File: src/rtl/fila_atendimento_guiche.sv
// -----------------------------------------------------------------------------
// fila_atendimento_guiche
//
// Counter-side dispatcher for the priority service queue. It keeps one waiting
// counter for each of three customer classes: T (highest), C (middle) and
// A (common). When the attendant asks for the next customer, the block calls
// exactly one waiting customer by priority. It then holds that call on the
// display for a fixed service time.
//
// Optional feature macro: ANTI_STARVATION_EN
//    When this macro is defined, A is forced after STARVE_LIMIT consecutive
//    T/C calls made while A customers were waiting.
//    When it is undefined, the block uses strict T > C > A priority only.
//
// Parameters
//    CNT_W          width of each waiting counter (capacity 2^CNT_W-1)
//    SERVICE_CYCLES cycles a call is held (>= 2)
//    STARVE_LIMIT   consecutive non-A calls tolerated while A waits
//
// Ports
//    clk                  rising-edge clock
//    rst                  synchronous active-high reset
//    chegada_t/c/a        one-cycle arrival strobes from the ticket kiosk
//    proximo              attendant request, sampled only while idle (LIVRE)
//    Ts, Cs, As           one-hot call outputs to the counter display
//    ocupado              high while a call is being served (ATENDE)
//    cnt_t, cnt_c, cnt_a  current waiting counts
//    descarte             one-cycle pulse when an arrival hits a full counter
// -----------------------------------------------------------------------------
module fila_atendimento_guiche #(
   parameter int CNT_W          = 4,
   parameter int SERVICE_CYCLES = 8,
   parameter int STARVE_LIMIT   = 3
) (
   input  logic             clk,
   input  logic             rst,
   input  logic             chegada_t,
   input  logic             chegada_c,
   input  logic             chegada_a,
   input  logic             proximo,
   output logic             Ts,
   output logic             Cs,
   output logic             As,
   output logic             ocupado,
   output logic [CNT_W-1:0] cnt_t,
   output logic [CNT_W-1:0] cnt_c,
   output logic [CNT_W-1:0] cnt_a,
   output logic             descarte
);

   localparam int               TMR_W    = $clog2(SERVICE_CYCLES);
   localparam logic [CNT_W-1:0] CNT_MAX  = {CNT_W{1'b1}};
   localparam logic [TMR_W-1:0] TMR_LOAD = TMR_W'(SERVICE_CYCLES - 1);

   // Reject parameter values that would give a zero-width timer or a
   // zero-width starvation counter.
   if (SERVICE_CYCLES < 2) begin : g_bad_service
      $error("SERVICE_CYCLES must be at least 2");
   end
   if (STARVE_LIMIT < 1) begin : g_bad_starve
      $error("STARVE_LIMIT must be at least 1");
   end

   typedef enum logic {
      LIVRE  = 1'b0,
      ATENDE = 1'b1
   } state_t;

   state_t           state_q, state_d;
   logic [TMR_W-1:0] timer_q, timer_d;
   // Call register, ordered {T, C, A}.
   logic [2:0]       call_q, call_d;
   logic [CNT_W-1:0] cnt_t_q, cnt_t_d;
   logic [CNT_W-1:0] cnt_c_q, cnt_c_d;
   logic [CNT_W-1:0] cnt_a_q, cnt_a_d;
   logic             descarte_q, descarte_d;

   logic             any_waiting;
   logic             take;
   logic             force_a;
   logic             sel_t, sel_c, sel_a;
   logic             drop_t, drop_c, drop_a;

   // Returns {drop, next_count}.
   // An arrival together with a selection of the same class cancels out,
   // so a full counter in that case is not a drop.
   function automatic logic [CNT_W:0] next_count(
      input logic [CNT_W-1:0] cnt,
      input logic             inc,
      input logic             dec
   );
      logic [CNT_W-1:0] nxt;
      logic             drop;
      nxt  = cnt;
      drop = 1'b0;
      if (inc && !dec) begin
         if (cnt == CNT_MAX) begin
            drop = 1'b1;
         end else begin
            nxt = cnt + CNT_W'(1);
         end
      end else if (dec && !inc) begin
         nxt = cnt - CNT_W'(1);
      end
      return {drop, nxt};
   endfunction

`ifdef ANTI_STARVATION_EN
   localparam int               STV_W     = $clog2(STARVE_LIMIT + 1);
   localparam logic [STV_W-1:0] STV_LIMIT = STV_W'(STARVE_LIMIT);

   logic [STV_W-1:0] starve_q, starve_d;

   assign force_a = (cnt_a_q != '0) && (starve_q >= STV_LIMIT);

   // Counts consecutive T/C calls made while A customers are waiting.
   // An A call, or any call made with no A waiting, restarts the count.
   always_comb begin
      starve_d = starve_q;
      if (take) begin
         if (sel_a || (cnt_a_q == '0)) begin
            starve_d = '0;
         end else if (starve_q < STV_LIMIT) begin
            starve_d = starve_q + STV_W'(1);
         end
      end
   end

   always_ff @(posedge clk) begin
      if (rst) begin
         starve_q <= '0;
      end else begin
         starve_q <= starve_d;
      end
   end
`else
   assign force_a = 1'b0;
`endif

   // Selection always uses the registered counts.
   // This is why an arrival at a zero counter cannot be called in the
   // same cycle as that arrival.
   assign any_waiting = (cnt_t_q != '0) || (cnt_c_q != '0) || (cnt_a_q != '0);
   assign take        = (state_q == LIVRE) && proximo && any_waiting;
   assign sel_t       = take && !force_a && (cnt_t_q != '0);
   assign sel_c       = take && !force_a && (cnt_t_q == '0) && (cnt_c_q != '0);
   assign sel_a       = take && (force_a || ((cnt_t_q == '0) && (cnt_c_q == '0)));

   // Service FSM.
   // The timer is loaded with SERVICE_CYCLES-1 on the call edge. The call
   // is released on the edge that sees the timer at 0, which holds the call
   // for exactly SERVICE_CYCLES cycles. Returning to LIVRE guarantees at
   // least one idle cycle before the next call.
   always_comb begin
      state_d = state_q;
      timer_d = timer_q;
      call_d  = call_q;
      case (state_q)
         LIVRE: begin
            if (take) begin
               state_d = ATENDE;
               timer_d = TMR_LOAD;
               call_d  = {sel_t, sel_c, sel_a};
            end
         end
         ATENDE: begin
            if (timer_q == '0) begin
               state_d = LIVRE;
               call_d  = 3'b000;
            end else begin
               timer_d = timer_q - TMR_W'(1);
            end
         end
         default: begin
            state_d = LIVRE;
            timer_d = '0;
            call_d  = 3'b000;
         end
      endcase
   end

   // Waiting counters.
   // Each counter saturates independently. Simultaneous drops in several
   // classes merge into a single descarte pulse.
   always_comb begin
      {drop_t, cnt_t_d} = next_count(cnt_t_q, chegada_t, sel_t);
      {drop_c, cnt_c_d} = next_count(cnt_c_q, chegada_c, sel_c);
      {drop_a, cnt_a_d} = next_count(cnt_a_q, chegada_a, sel_a);
      descarte_d        = drop_t | drop_c | drop_a;
   end

   always_ff @(posedge clk) begin
      if (rst) begin
         state_q    <= LIVRE;
         timer_q    <= '0;
         call_q     <= 3'b000;
         cnt_t_q    <= '0;
         cnt_c_q    <= '0;
         cnt_a_q    <= '0;
         descarte_q <= 1'b0;
      end else begin
         state_q    <= state_d;
         timer_q    <= timer_d;
         call_q     <= call_d;
         cnt_t_q    <= cnt_t_d;
         cnt_c_q    <= cnt_c_d;
         cnt_a_q    <= cnt_a_d;
         descarte_q <= descarte_d;
      end
   end

   assign Ts       = call_q[2];
   assign Cs       = call_q[1];
   assign As       = call_q[0];
   assign ocupado  = (state_q == ATENDE);
   assign cnt_t    = cnt_t_q;
   assign cnt_c    = cnt_c_q;
   assign cnt_a    = cnt_a_q;
   assign descarte = descarte_q;

endmodule

File: config.mk
export PLATFORM = asap7
export DESIGN_NAME = fila_atendimento_guiche
export DESIGN_NICKNAME = d
export VERILOG_FILES = /design/src/rtl/fila_atendimento_guiche.sv
export SDC_FILE = /design/constraint.sdc
export NUM_CORES = 1
export LEC_CHECK = 0
export ABC_AREA = 1
export BUFFER_PORTS_ARGS = -buffer_cell BUFx4_ASAP7_75t_R
export CAP_MARGIN = 20
export CORE_MARGIN = 1.2
export CORE_UTILIZATION = 48
export CORNER = BC
export DETAILED_ROUTE_END_ITERATION = 12
export PLACE_DENSITY = 0.71
export SLEW_MARGIN = 10
export SYNTH_ARGS = -nofsm -noshare
export SYNTH_HDL_FRONTEND = slang
export SYNTH_SLANG_ARGS = --single-unit
File: constraint.sdc
# times in ps, capacitances in fF
create_clock -name clk -period 505 [get_ports clk]
set_input_delay 50.5 -clock clk [delete_from_list [all_inputs] [get_ports clk]]
set_output_delay 50.5 -clock clk [all_outputs]
set_load 2 [all_outputs]
==> results of run 1 <==
==> final timing paths <==
path / cells after the start / start / slack [ps] / endpoint
max: 13 / cnt_c[1]$_SDFFE_PP0P_ / 232 / cnt_c[3]$_SDFFE_PP0P_
min: 2 / rst / 30 / call_q[1]$_SDFFE_PP0P_
max reg2reg: 13 / cnt_c[1]$_SDFFE_PP0P_ / 232 / cnt_c[3]$_SDFFE_PP0P_
min reg2reg: 1 / timer_q[1]$_SDFFE_PP0P_ / 46 / timer_q[1]$_SDFFE_PP0P_
==> cells in the final DEF, fill, tap and decap left out, types with 2 or more instances in the layout <==
master	count
FAx1	5
NOR2x1	7
AOI21x1	10
AOI211x1	2
OAI22x1	2
AND2x2	6
XOR2x1	3
INVx2	2
NOR2x2	3
NAND2x1	11
BUFx4	22
OAI21x1	8
NOR3x1	2
AO21x1	8
NAND2x2	4
AND3x1	6
AND4x1	2
BUFx2	3
DFFHQNx1	20
INVx1	29
OA21x2	5
==> registers in the layout, summed over array words and instances, names as in the netlist <==
| signal | flops |
|---|---|
| cnt_a | 4 |
| call_q | 3 |
| descarte | 1 |
| timer_q | 3 |
| cnt_c | 4 |
| cnt_t | 4 |
| ocupado | 1 |
==> final cells by class <==
cell class                      instances  area [um2]
Timing Repair Buffer                   22        2.25
Inverter                               33        1.57
Fill cell                             214        14.4
Multi-Input combinational cell         94        11.0
Clock buffer                            3       0.219
Tap cell                               44        1.28
Sequential cell                        20        5.83
==> metal layers <==
metal | global-route usage [%] | share of wire, % | up-vias
M7 | 0 | 0 | -
M6 | 0 | 0 | 0
M5 | 2.19 | 3.7 | 0
M4 | 2.22 | 8.4 | 14
M3 | 10.3 | 47 | 60
M2 | 11.3 | 41 | 674
M1 | - | - | 508
==> cell families (layout without fill, tap and decap cells) <==
logic type,after synthesis,in the layout,share of synthesized area [%]
compound gates,36,36,21.8
xor+xnor,5,5,4.60
fa+ha+maj,5,5,5.46
buf+inv,36,58,10.1
flops,20,20,31.2
simple gates,48,48,26.8
==> power breakdown <==
part	internal [mW]	switching, mW
Combinational	0.0790	0.0946
Sequential	0.0856	0.0185
Clock	0.00816	0.0183
==> metrics by stage <==
stage	instance area [um2]	worst slack, ps	hold WS (ps)
finish	22.1	232	30.4
global route	22.1	219	29.2
CTS	22.1	232	30.2
detailed placement	21.9	220	44.5
global placement	21.9	225	43.7
floorplan	18.7	244	42.4
==> worst reg2reg max path: stages, from the launching register on <==
cell	delay, ps
DFFHQNx1	51
NAND2x1	17
NOR2x1	16
OR4x2	41
NAND2x2	14
INVx2	12
FAx1	17
INVx1	13
FAx1	18
INVx1	15
OAI22x1	15
OAI21x1	13
AND2x2	18
NOR2x1	8
==> flow_summary.toml, run 1 <==
[clocking]
cts_hold_buf = 0
root_buffer = "BUFx2"
cts_buffer_depth = 2
cts_resized = 0
cts_setup_buffers = 0
cts_buffers = 3
cts_htree_levels = 1
cts_tree = "done"
path_clk_slew_ps = 25
clkLatencyLatePin_ps = 35
cts.sinks = 20

[grt]
grt_usage_pct = 5.35
grt_pass1_vias = 1229
grt_pass1_wl_um = 523
grt_start_max_net_pins = 13
grt-ovfl-total = 0

[critical_path]
cp_max_fo = 4
worst_ep_required_time_ps = 533
cp_cell_sequence = "NAND2x1, NOR2x1, OR4x2, NAND2x2, INVx2, FAx1, INVx1, FAx1, INVx1, OAI22x1, OAI21x1, AND2x2, NOR2x1"
max_stage_delay_ps = 51
end_kind = "register"
worst_ep_arrival_time_ps = 301
start_kind = "register"
worst_path_max_delay_cell = "DFFHQNx1"
cp.buffers_inverters = 3
path_class = "register to register"
cp_top_family = "simple AND/OR/NAND/NOR gates"

[floorplanning]
core_um2 = 36.6
rows = 22
die_h_um = 8.64
initial_utilization_pct = 51.1
ioPinCount = 23
die_x_um = 8.64
die-area_um2 = 74.6

[place]
hpwlAfterDp_um = 248
port-buffer-count = 22
dp_cells = 213
routabilityCongestion = 0.475

[timing]
setup_viol = 0
worst_pin_slew_ps = 93.1
final.setup.tns_ps = 0
clock.fmax_ghz = 3.66
finalClockSkew_ps = 2.82
hold_viol = 0
slew_violations = 0
max_slew_margin_pct = 70.9
rsz0062_at_grt = "no"
finalCriticalPeriod_ps = 273
period_share_pct = 54.1

[cells_and_area]
final_cells = 216
fin_util_pct = 60.5
diodes = 0
nets = 185
syn_to_final_growth_pct = 18.3
drive_gt1_share_pct = 30.8

[power]
power_density_nw_per_um2 = 13800
irDropWorstVdd_mv = 2.90
total_power_uw = 304
leakage_nw = 13.1

[yosys]
ys_ff_latch = 20
yosysTopAreaCell = "DFFHQNx1"
synth_fp_nets = 161
yosys_warnings = 1
synth_common_cells = "INVx1 (29), DFFHQNx1 (20), NAND2x1 (11), AOI21x1 (10)"
yosysMostFrequentCell = "INVx1"
synth.distinct_cells = 34
synthFlopType = "DFFHQNx1"
yosysSeqAreaShare_pct = 31.2
synthCells = 150
ys_top_cells_by_area = "DFFHQNx1 (31%), INVx1 (6.8%), AOI21x1 (6.2%)"
yosysTopAreaCellShare_pct = 31.2
syn_avg_cell_area_um2 = 0.125
netlist_area_um2 = 18.7
async_flop_share_pct = 0

[detailed_routing]
dr.pass1.iters = 2
wl_m4_um = 25
first_iter_violations = 13
post_drt_wl_per_cell_um = 1.38
routed_wirelength_um = 298
viasPerCell = 5.81
dr_total_vias = 1256
m3RoutedLength_um = 139
wl_m2_um = 122
route.detailed.drc = 0
postRouteAntennaNets = 0

[status]
status = "completed"

[hold_path]
min_path_type = "input pin to register"

[flow_run]
maxCapViolations = 0
No activity file was read; power rests on OpenSTA's default activity.
==> run 2: changes to the inputs <==
--- a/config.mk
+++ b/config.mk
@@ -5,7 +5,7 @@
 export SDC_FILE = /design/constraint.sdc
 export NUM_CORES = 1
 export LEC_CHECK = 0
-export ABC_AREA = 1
+export ABC_AREA = 0
 export BUFFER_PORTS_ARGS = -buffer_cell BUFx4_ASAP7_75t_R
 export CAP_MARGIN = 20
 export CORE_MARGIN = 1.2
==> constraint.sdc (replaced) <==
# times in ps, capacitances in fF
create_clock -name clk -period 255 [get_ports clk]
set_input_delay 25.5 -clock clk [delete_from_list [all_inputs] [get_ports clk]]
set_output_delay 25.5 -clock clk [all_outputs]
set_load 2 [all_outputs]
==> run 2 against run 1 <==
Critical path depth fell by 4. Worst hold slack got worse by 24 ps. Global-route usage rose by 0.21 points. Die area fell by 1.5%. Fmax rose by 11%. Highest routed layer unchanged.
==> flow_summary.toml, run 2 <==
[floorplanning]
die_h_um = 8.58
ioPinCount = 23
die-area_um2 = 73.5
rows = 22
initial_utilization_pct = 50.5
die_x_um = 8.58
core_um2 = 36.2

[cells_and_area]
final_common_cell = "INVx1"
fin_util_pct = 62.5
diodes = 0
final_cell_mix = "INVx1 (26), BUFx4 (22), DFFHQNx1 (16)"
stdcell_area_um2 = 22.6
nets = 192
drive_gt1_share_pct = 38.9
fillers = 223
syn_to_final_growth_pct = 23.6

[detailed_routing]
dr.pass1.iters = 2
viasPerCell = 6.05
wl_m2_um = 130
first_iter_violations = 15
route.detailed.drc = 0
wl_m4_um = 24
top_layer_used = "M5"
post_drt_wl_per_cell_um = 1.42
m3RoutedLength_um = 152
routed_wirelength_um = 319
dr_total_vias = 1355
postRouteAntennaNets = 0

[timing]
period_share_pct = 96.4
finalClockSkew_ps = 2.48
rsz0062_at_grt = "no"
worst_pin_slew_ps = 61.5
clock.fmax_ghz = 4.07
setup_viol = 0
max_slew_margin_pct = 80.8
slew_violations = 0
finalCriticalPeriod_ps = 246
hold_viol = 0

[yosys]
async_flop_share_pct = 0
yosysSeqAreaShare_pct = 31.8
ys_top_cells_by_area = "DFFHQNx1 (32%), NAND2x1 (7.2%), INVx1 (6.2%)"
netlist_area_um2 = 18.3
synth_fp_nets = 161
yosysMostFrequentCell = "INVx1"
yosysTopAreaCell = "DFFHQNx1"
synth.distinct_cells = 34
ys_ff_latch = 20
syn_avg_cell_area_um2 = 0.122
synthCells = 150
synthFlopType = "DFFHQNx1"
synth_common_cells = "INVx1 (26), DFFHQNx1 (20), NAND2x1 (15), NOR2x1 (9)"
yosys_warnings = 1
yosysTopAreaCellShare_pct = 31.8

[critical_path]
worst_path_most_repeated_cell = "FAx1"
worst_path_max_delay_cell = "DFFHQNx1"
end_kind = "register"
cp.buffers_inverters = 0
start_kind = "register"
path_class = "register to register"
worst_ep_required_time_ps = 285
cp_top_family = "simple AND/OR/NAND/NOR gates"
max_stage_delay_ps = 53
cp_cell_sequence = "AND4x2, NOR2x2, OR2x2, FAx1, FAx1, NOR2x1, AO32x1, XNOR2x1, AND2x4"
worst_ep_arrival_time_ps = 276
cp_max_fo = 5

[clocking]
cts_hold_buf = 0
cts_tree = "done"
cts_buffers = 3
cts_setup_buffers = 0
path_clk_slew_ps = 26
cts_htree_levels = 1
clkLatencyLatePin_ps = 34
root_buffer = "BUFx2"
cts.sinks = 20
cts_buffer_depth = 2
cts_resized = 0

[place]
place_area_um2 = 22.3
port-buffer-count = 22
routabilityCongestion = 0.483
hpwlAfterDp_um = 265

[grt]
grt-ovfl-total = 0
grt_usage_pct = 5.56
grt_pass1_vias = 1262
grt_pass1_wl_um = 551
grt_start_max_net_pins = 14

[flow_run]
maxCapViolations = 0

[power]
power_density_nw_per_um2 = 31200
leakage_nw = 14.3
irDropWorstVdd_mv = 6.89

[status]
status = "completed"

[hold_path]
min_path_type = "input pin to register"
==> run 2: cell count changes in the layout (fill, tap and decap cells not counted), sizes merged, moves of 2 or more <==
cell and delta:
BUF +10, OA211 +8, INV -6, AOI21 -5, OAI21 -4, OA21 +3
OR3 +3, OR4 +3, XOR2 -3, AO21 -2
==> run 2: worst paths after layout <==
| kind | endpoint | start | cells past startpoint | slack (ps) |
|---|---|---|---|---|
| worst max-delay path | cnt_t[3]$_SDFFE_PP0P_ | cnt_t[1]$_SDFFE_PP0P_ | 9 | 9 |
| worst min-delay path | cnt_c[3]$_SDFFE_PP0P_ | rst | 2 | 7 |
| worst max register to register | cnt_t[3]$_SDFFE_PP0P_ | cnt_t[1]$_SDFFE_PP0P_ | 9 | 9 |
| worst min register to register | call_q[0]$_SDFFE_PP0P_ | call_q[0]$_SDFFE_PP0P_ | 2 | 49 |
==> run 2: layout make-up <==
type                            count  area, um2  share of cell area (%)
Multi-Input combinational cell     98       10.9                    48.0
Sequential cell                    20       5.89                    26.0
Timing Repair Buffer               31       3.03                    13.4
Tap cell                           44       1.28                    5.67
Inverter                           27       1.24                    5.47
Clock buffer                        4      0.335                    1.48
==> run 2: per-layer routing <==
| layer | track usage, % | up-vias |
|---|---|---|
| M1 | - | 550 |
| M2 | 12.4 | 724 |
| M3 | 10.7 | 66 |
| M4 | 1.96 | 15 |
| M5 | 1.99 | 0 |
| M6 | 0 | 0 |
| M7 | 0 | - |
==> run 2: cells by family after synthesis <==
kind of cell    count (synthesis)  synth area share (%)
compound gates                 36                  22.5
simple gates                   54                  28.2
buf+inv                        32                  9.24
fa+ha+maj                       5                  5.57
flops                          20                  31.8
xor+xnor                        3                  2.71
==> run 2: report_power, final <==
part / total (mW) / internal, mW / switching (mW)
Sequential: 0.217 / 0.182 / 0.0348
Clock: 0.0634 / 0.0255 / 0.0380
Combinational: 0.425 / 0.216 / 0.209
==> run 2: stage by stage <==
stage               total power, mW  hold WS (ps)  setup slack [ps]  setup TNS (ps)  std cells
floorplan                     0.537          38.8             -2.86           -5.03        150
global placement              0.643          45.6              11.0               0        220
detailed placement            0.648          46.0              7.21               0        220
CTS                           0.709          6.14              10.3               0        224
global route                  0.733          6.47             0.149               0        224
finish                        0.705          6.53              9.26               0        224
==> run 3: changes to the inputs <==
--- a/config.mk
+++ b/config.mk
@@ -11,6 +11,7 @@
 export CORE_MARGIN = 1.2
 export CORE_UTILIZATION = 48
 export CORNER = BC
+export CTS_BUF_LIST = BUFx8_ASAP7_75t_R
 export DETAILED_ROUTE_END_ITERATION = 12
 export PLACE_DENSITY = 0.71
 export SLEW_MARGIN = 10
==> run 3 against run 2 <==
Via count shrank 0.22%. Core utilization up 1.0 points. Die area unchanged. Fmax grew 0.83%. Largest cell class unchanged. Worst hold slack improved by 3.0 ps. Non-clock buffer count unchanged. Clock power rose by 75%. Sequential cell count unchanged. Clock-buffer cell count unchanged. Final area increased by 1.6%.
==> flow_summary.toml, run 3 (synthesized netlist as in run 2, its figures left out) <==
[cells_and_area]
stdcell_area_um2 = 23.0
drive_gt1_share_pct = 38.9
nets = 192
diodes = 0
final_cells = 224
syn_to_final_growth_pct = 25.6
final_cell_mix = "INVx1 (26), BUFx4 (22), DFFHQNx1 (16)"
fin_util_pct = 63.5
final_common_cell = "INVx1"

[detailed_routing]
m3RoutedLength_um = 154
wl_m2_um = 132
top_layer_used = "M5"
viasPerCell = 6.04
routed_wirelength_um = 319
route.detailed.drc = 0
dr_total_vias = 1352
dr.pass1.iters = 2
wl_m4_um = 22
post_drt_wl_per_cell_um = 1.42
postRouteAntennaNets = 0
first_iter_violations = 11

[clocking]
path_clk_slew_ps = 12
cts_hold_buf = 0
clkLatencyLatePin_ps = 34
cts_buffer_depth = 2
cts_htree_levels = 1
cts_setup_buffers = 0
root_buffer = "BUFx8"
cts.sinks = 20
cts_buffers = 3
cts_tree = "done"
cts_resized = 0

[timing]
finalCriticalPeriod_ps = 244
holdWs_ps = 9.55
period_share_pct = 95.6
fin_ws_ps = 11.3
slew_violations = 0
setup_viol = 0
rsz0062_at_grt = "no"
worst_pin_slew_ps = 61.3
max_slew_margin_pct = 80.8
clock.fmax_ghz = 4.10
finalClockSkew_ps = 1.13
hold_viol = 0
final.setup.tns_ps = 0

[critical_path]
rr_worst_depth = 9
rr_endpoint = "cnt_t[3]$_SDFFE_PP0P_"
worst_ep_arrival_time_ps = 272
reg2reg_from = "cnt_t[1]$_SDFFE_PP0P_"
cp_max_fo = 5
regToRegSetupSlack_ps = 11
endpoint = "cnt_t[3]$_SDFFE_PP0P_"
path_class = "register to register"
setup.worst_path.start = "cnt_t[1]$_SDFFE_PP0P_"
end_kind = "register"
start_kind = "register"
worst_ep_required_time_ps = 283

[power]
internal-power_uw = 471
leakage_nw = 14.7
p_switching_uw = 283
irDropWorstVdd_mv = 7.82
p_comb_share_pct = 56.4
swShare_pct = 37.6
clkPwrFrac_pct = 14.7
total_power_uw = 754
power_density_nw_per_um2 = 32800
sequentialPowerShare_pct = 29.0

[place]
pre_cts_slack_ps = 7.21
port-buffer-count = 22
dp_cells = 220
place_area_um2 = 22.3
hpwlAfterDp_um = 265
routabilityCongestion = 0.483

[status]
status = "completed"

[floorplanning]
die_h_um = 8.58
rows = 22
ioPinCount = 23
die-area_um2 = 73.5
die_x_um = 8.58
initial_utilization_pct = 50.5
core_um2 = 36.2

[hold_path]
min_from = "rst"
min_path_type = "input pin to register"

[grt]
grt-ovfl-total = 0
grt_start_max_net_pins = 14
grt_pass1_vias = 1267
grt_usage_pct = 5.59
grt_pass1_wl_um = 552

[flow_run]
maxCapViolations = 0
==> run 3: cell count changes in the layout (fill, tap and decap cells not counted) <==
cell    before  now
BUFx2        3    0
BUFx4f       1    0
BUFx8        0    4
==> run 3: layout make-up <==
cell class / instances / area, um2
Multi-Input combinational cell: 98 / 10.9
Fill cell: 222 / 13.2
Clock buffer: 4 / 0.700
Tap cell: 44 / 1.28
Inverter: 27 / 1.24
Timing Repair Buffer: 31 / 3.03
Sequential cell: 20 / 5.89
==> run 3: power groups by stage <==
stage	combinational (mW)	clock [mW]	sequential, mW
6_report	0.425	0.111	0.218
5_1_grt	0.445	0.116	0.221
4_1_cts	0.427	0.112	0.218
3_5_place_dp	0.425	0	0.222
3_3_place_gp	0.422	0	0.221
2_1_floorplan	0.306	0	0.232
==> run 3: worst min path at each step <==
stage                            end  slack [ps]  depth (start not counted)
2_1_floorplan  cnt_a[3]$_SDFFE_PP0P_          39                          3
3_3_place_gp   cnt_c[3]$_SDFFE_PP0P_          46                          2
3_5_place_dp   cnt_c[3]$_SDFFE_PP0P_          46                          2
4_1_cts        cnt_a[3]$_SDFFE_PP0P_           9                          2
5_1_grt        cnt_a[3]$_SDFFE_PP0P_          10                          2
6_report       cnt_c[3]$_SDFFE_PP0P_          10                          2
==> run 3: metal layers <==
layer | track usage (%) | up-vias
M1 | - | 550
M2 | 12.4 | 720
M3 | 10.8 | 67
M7 | 0 | -
M6 | 0 | 0
M4 | 1.96 | 15
M5 | 1.99 | 0
==> run 3: critical path: stages (launching register included) <==
cell and delay (ps):
DFFHQNx1 49, AND4x2 34, NOR2x2 13, OR2x2 27
FAx1 23, FAx1 24, NOR2x1 10, AO32x1 23
XNOR2x1 17, AND2x4 16
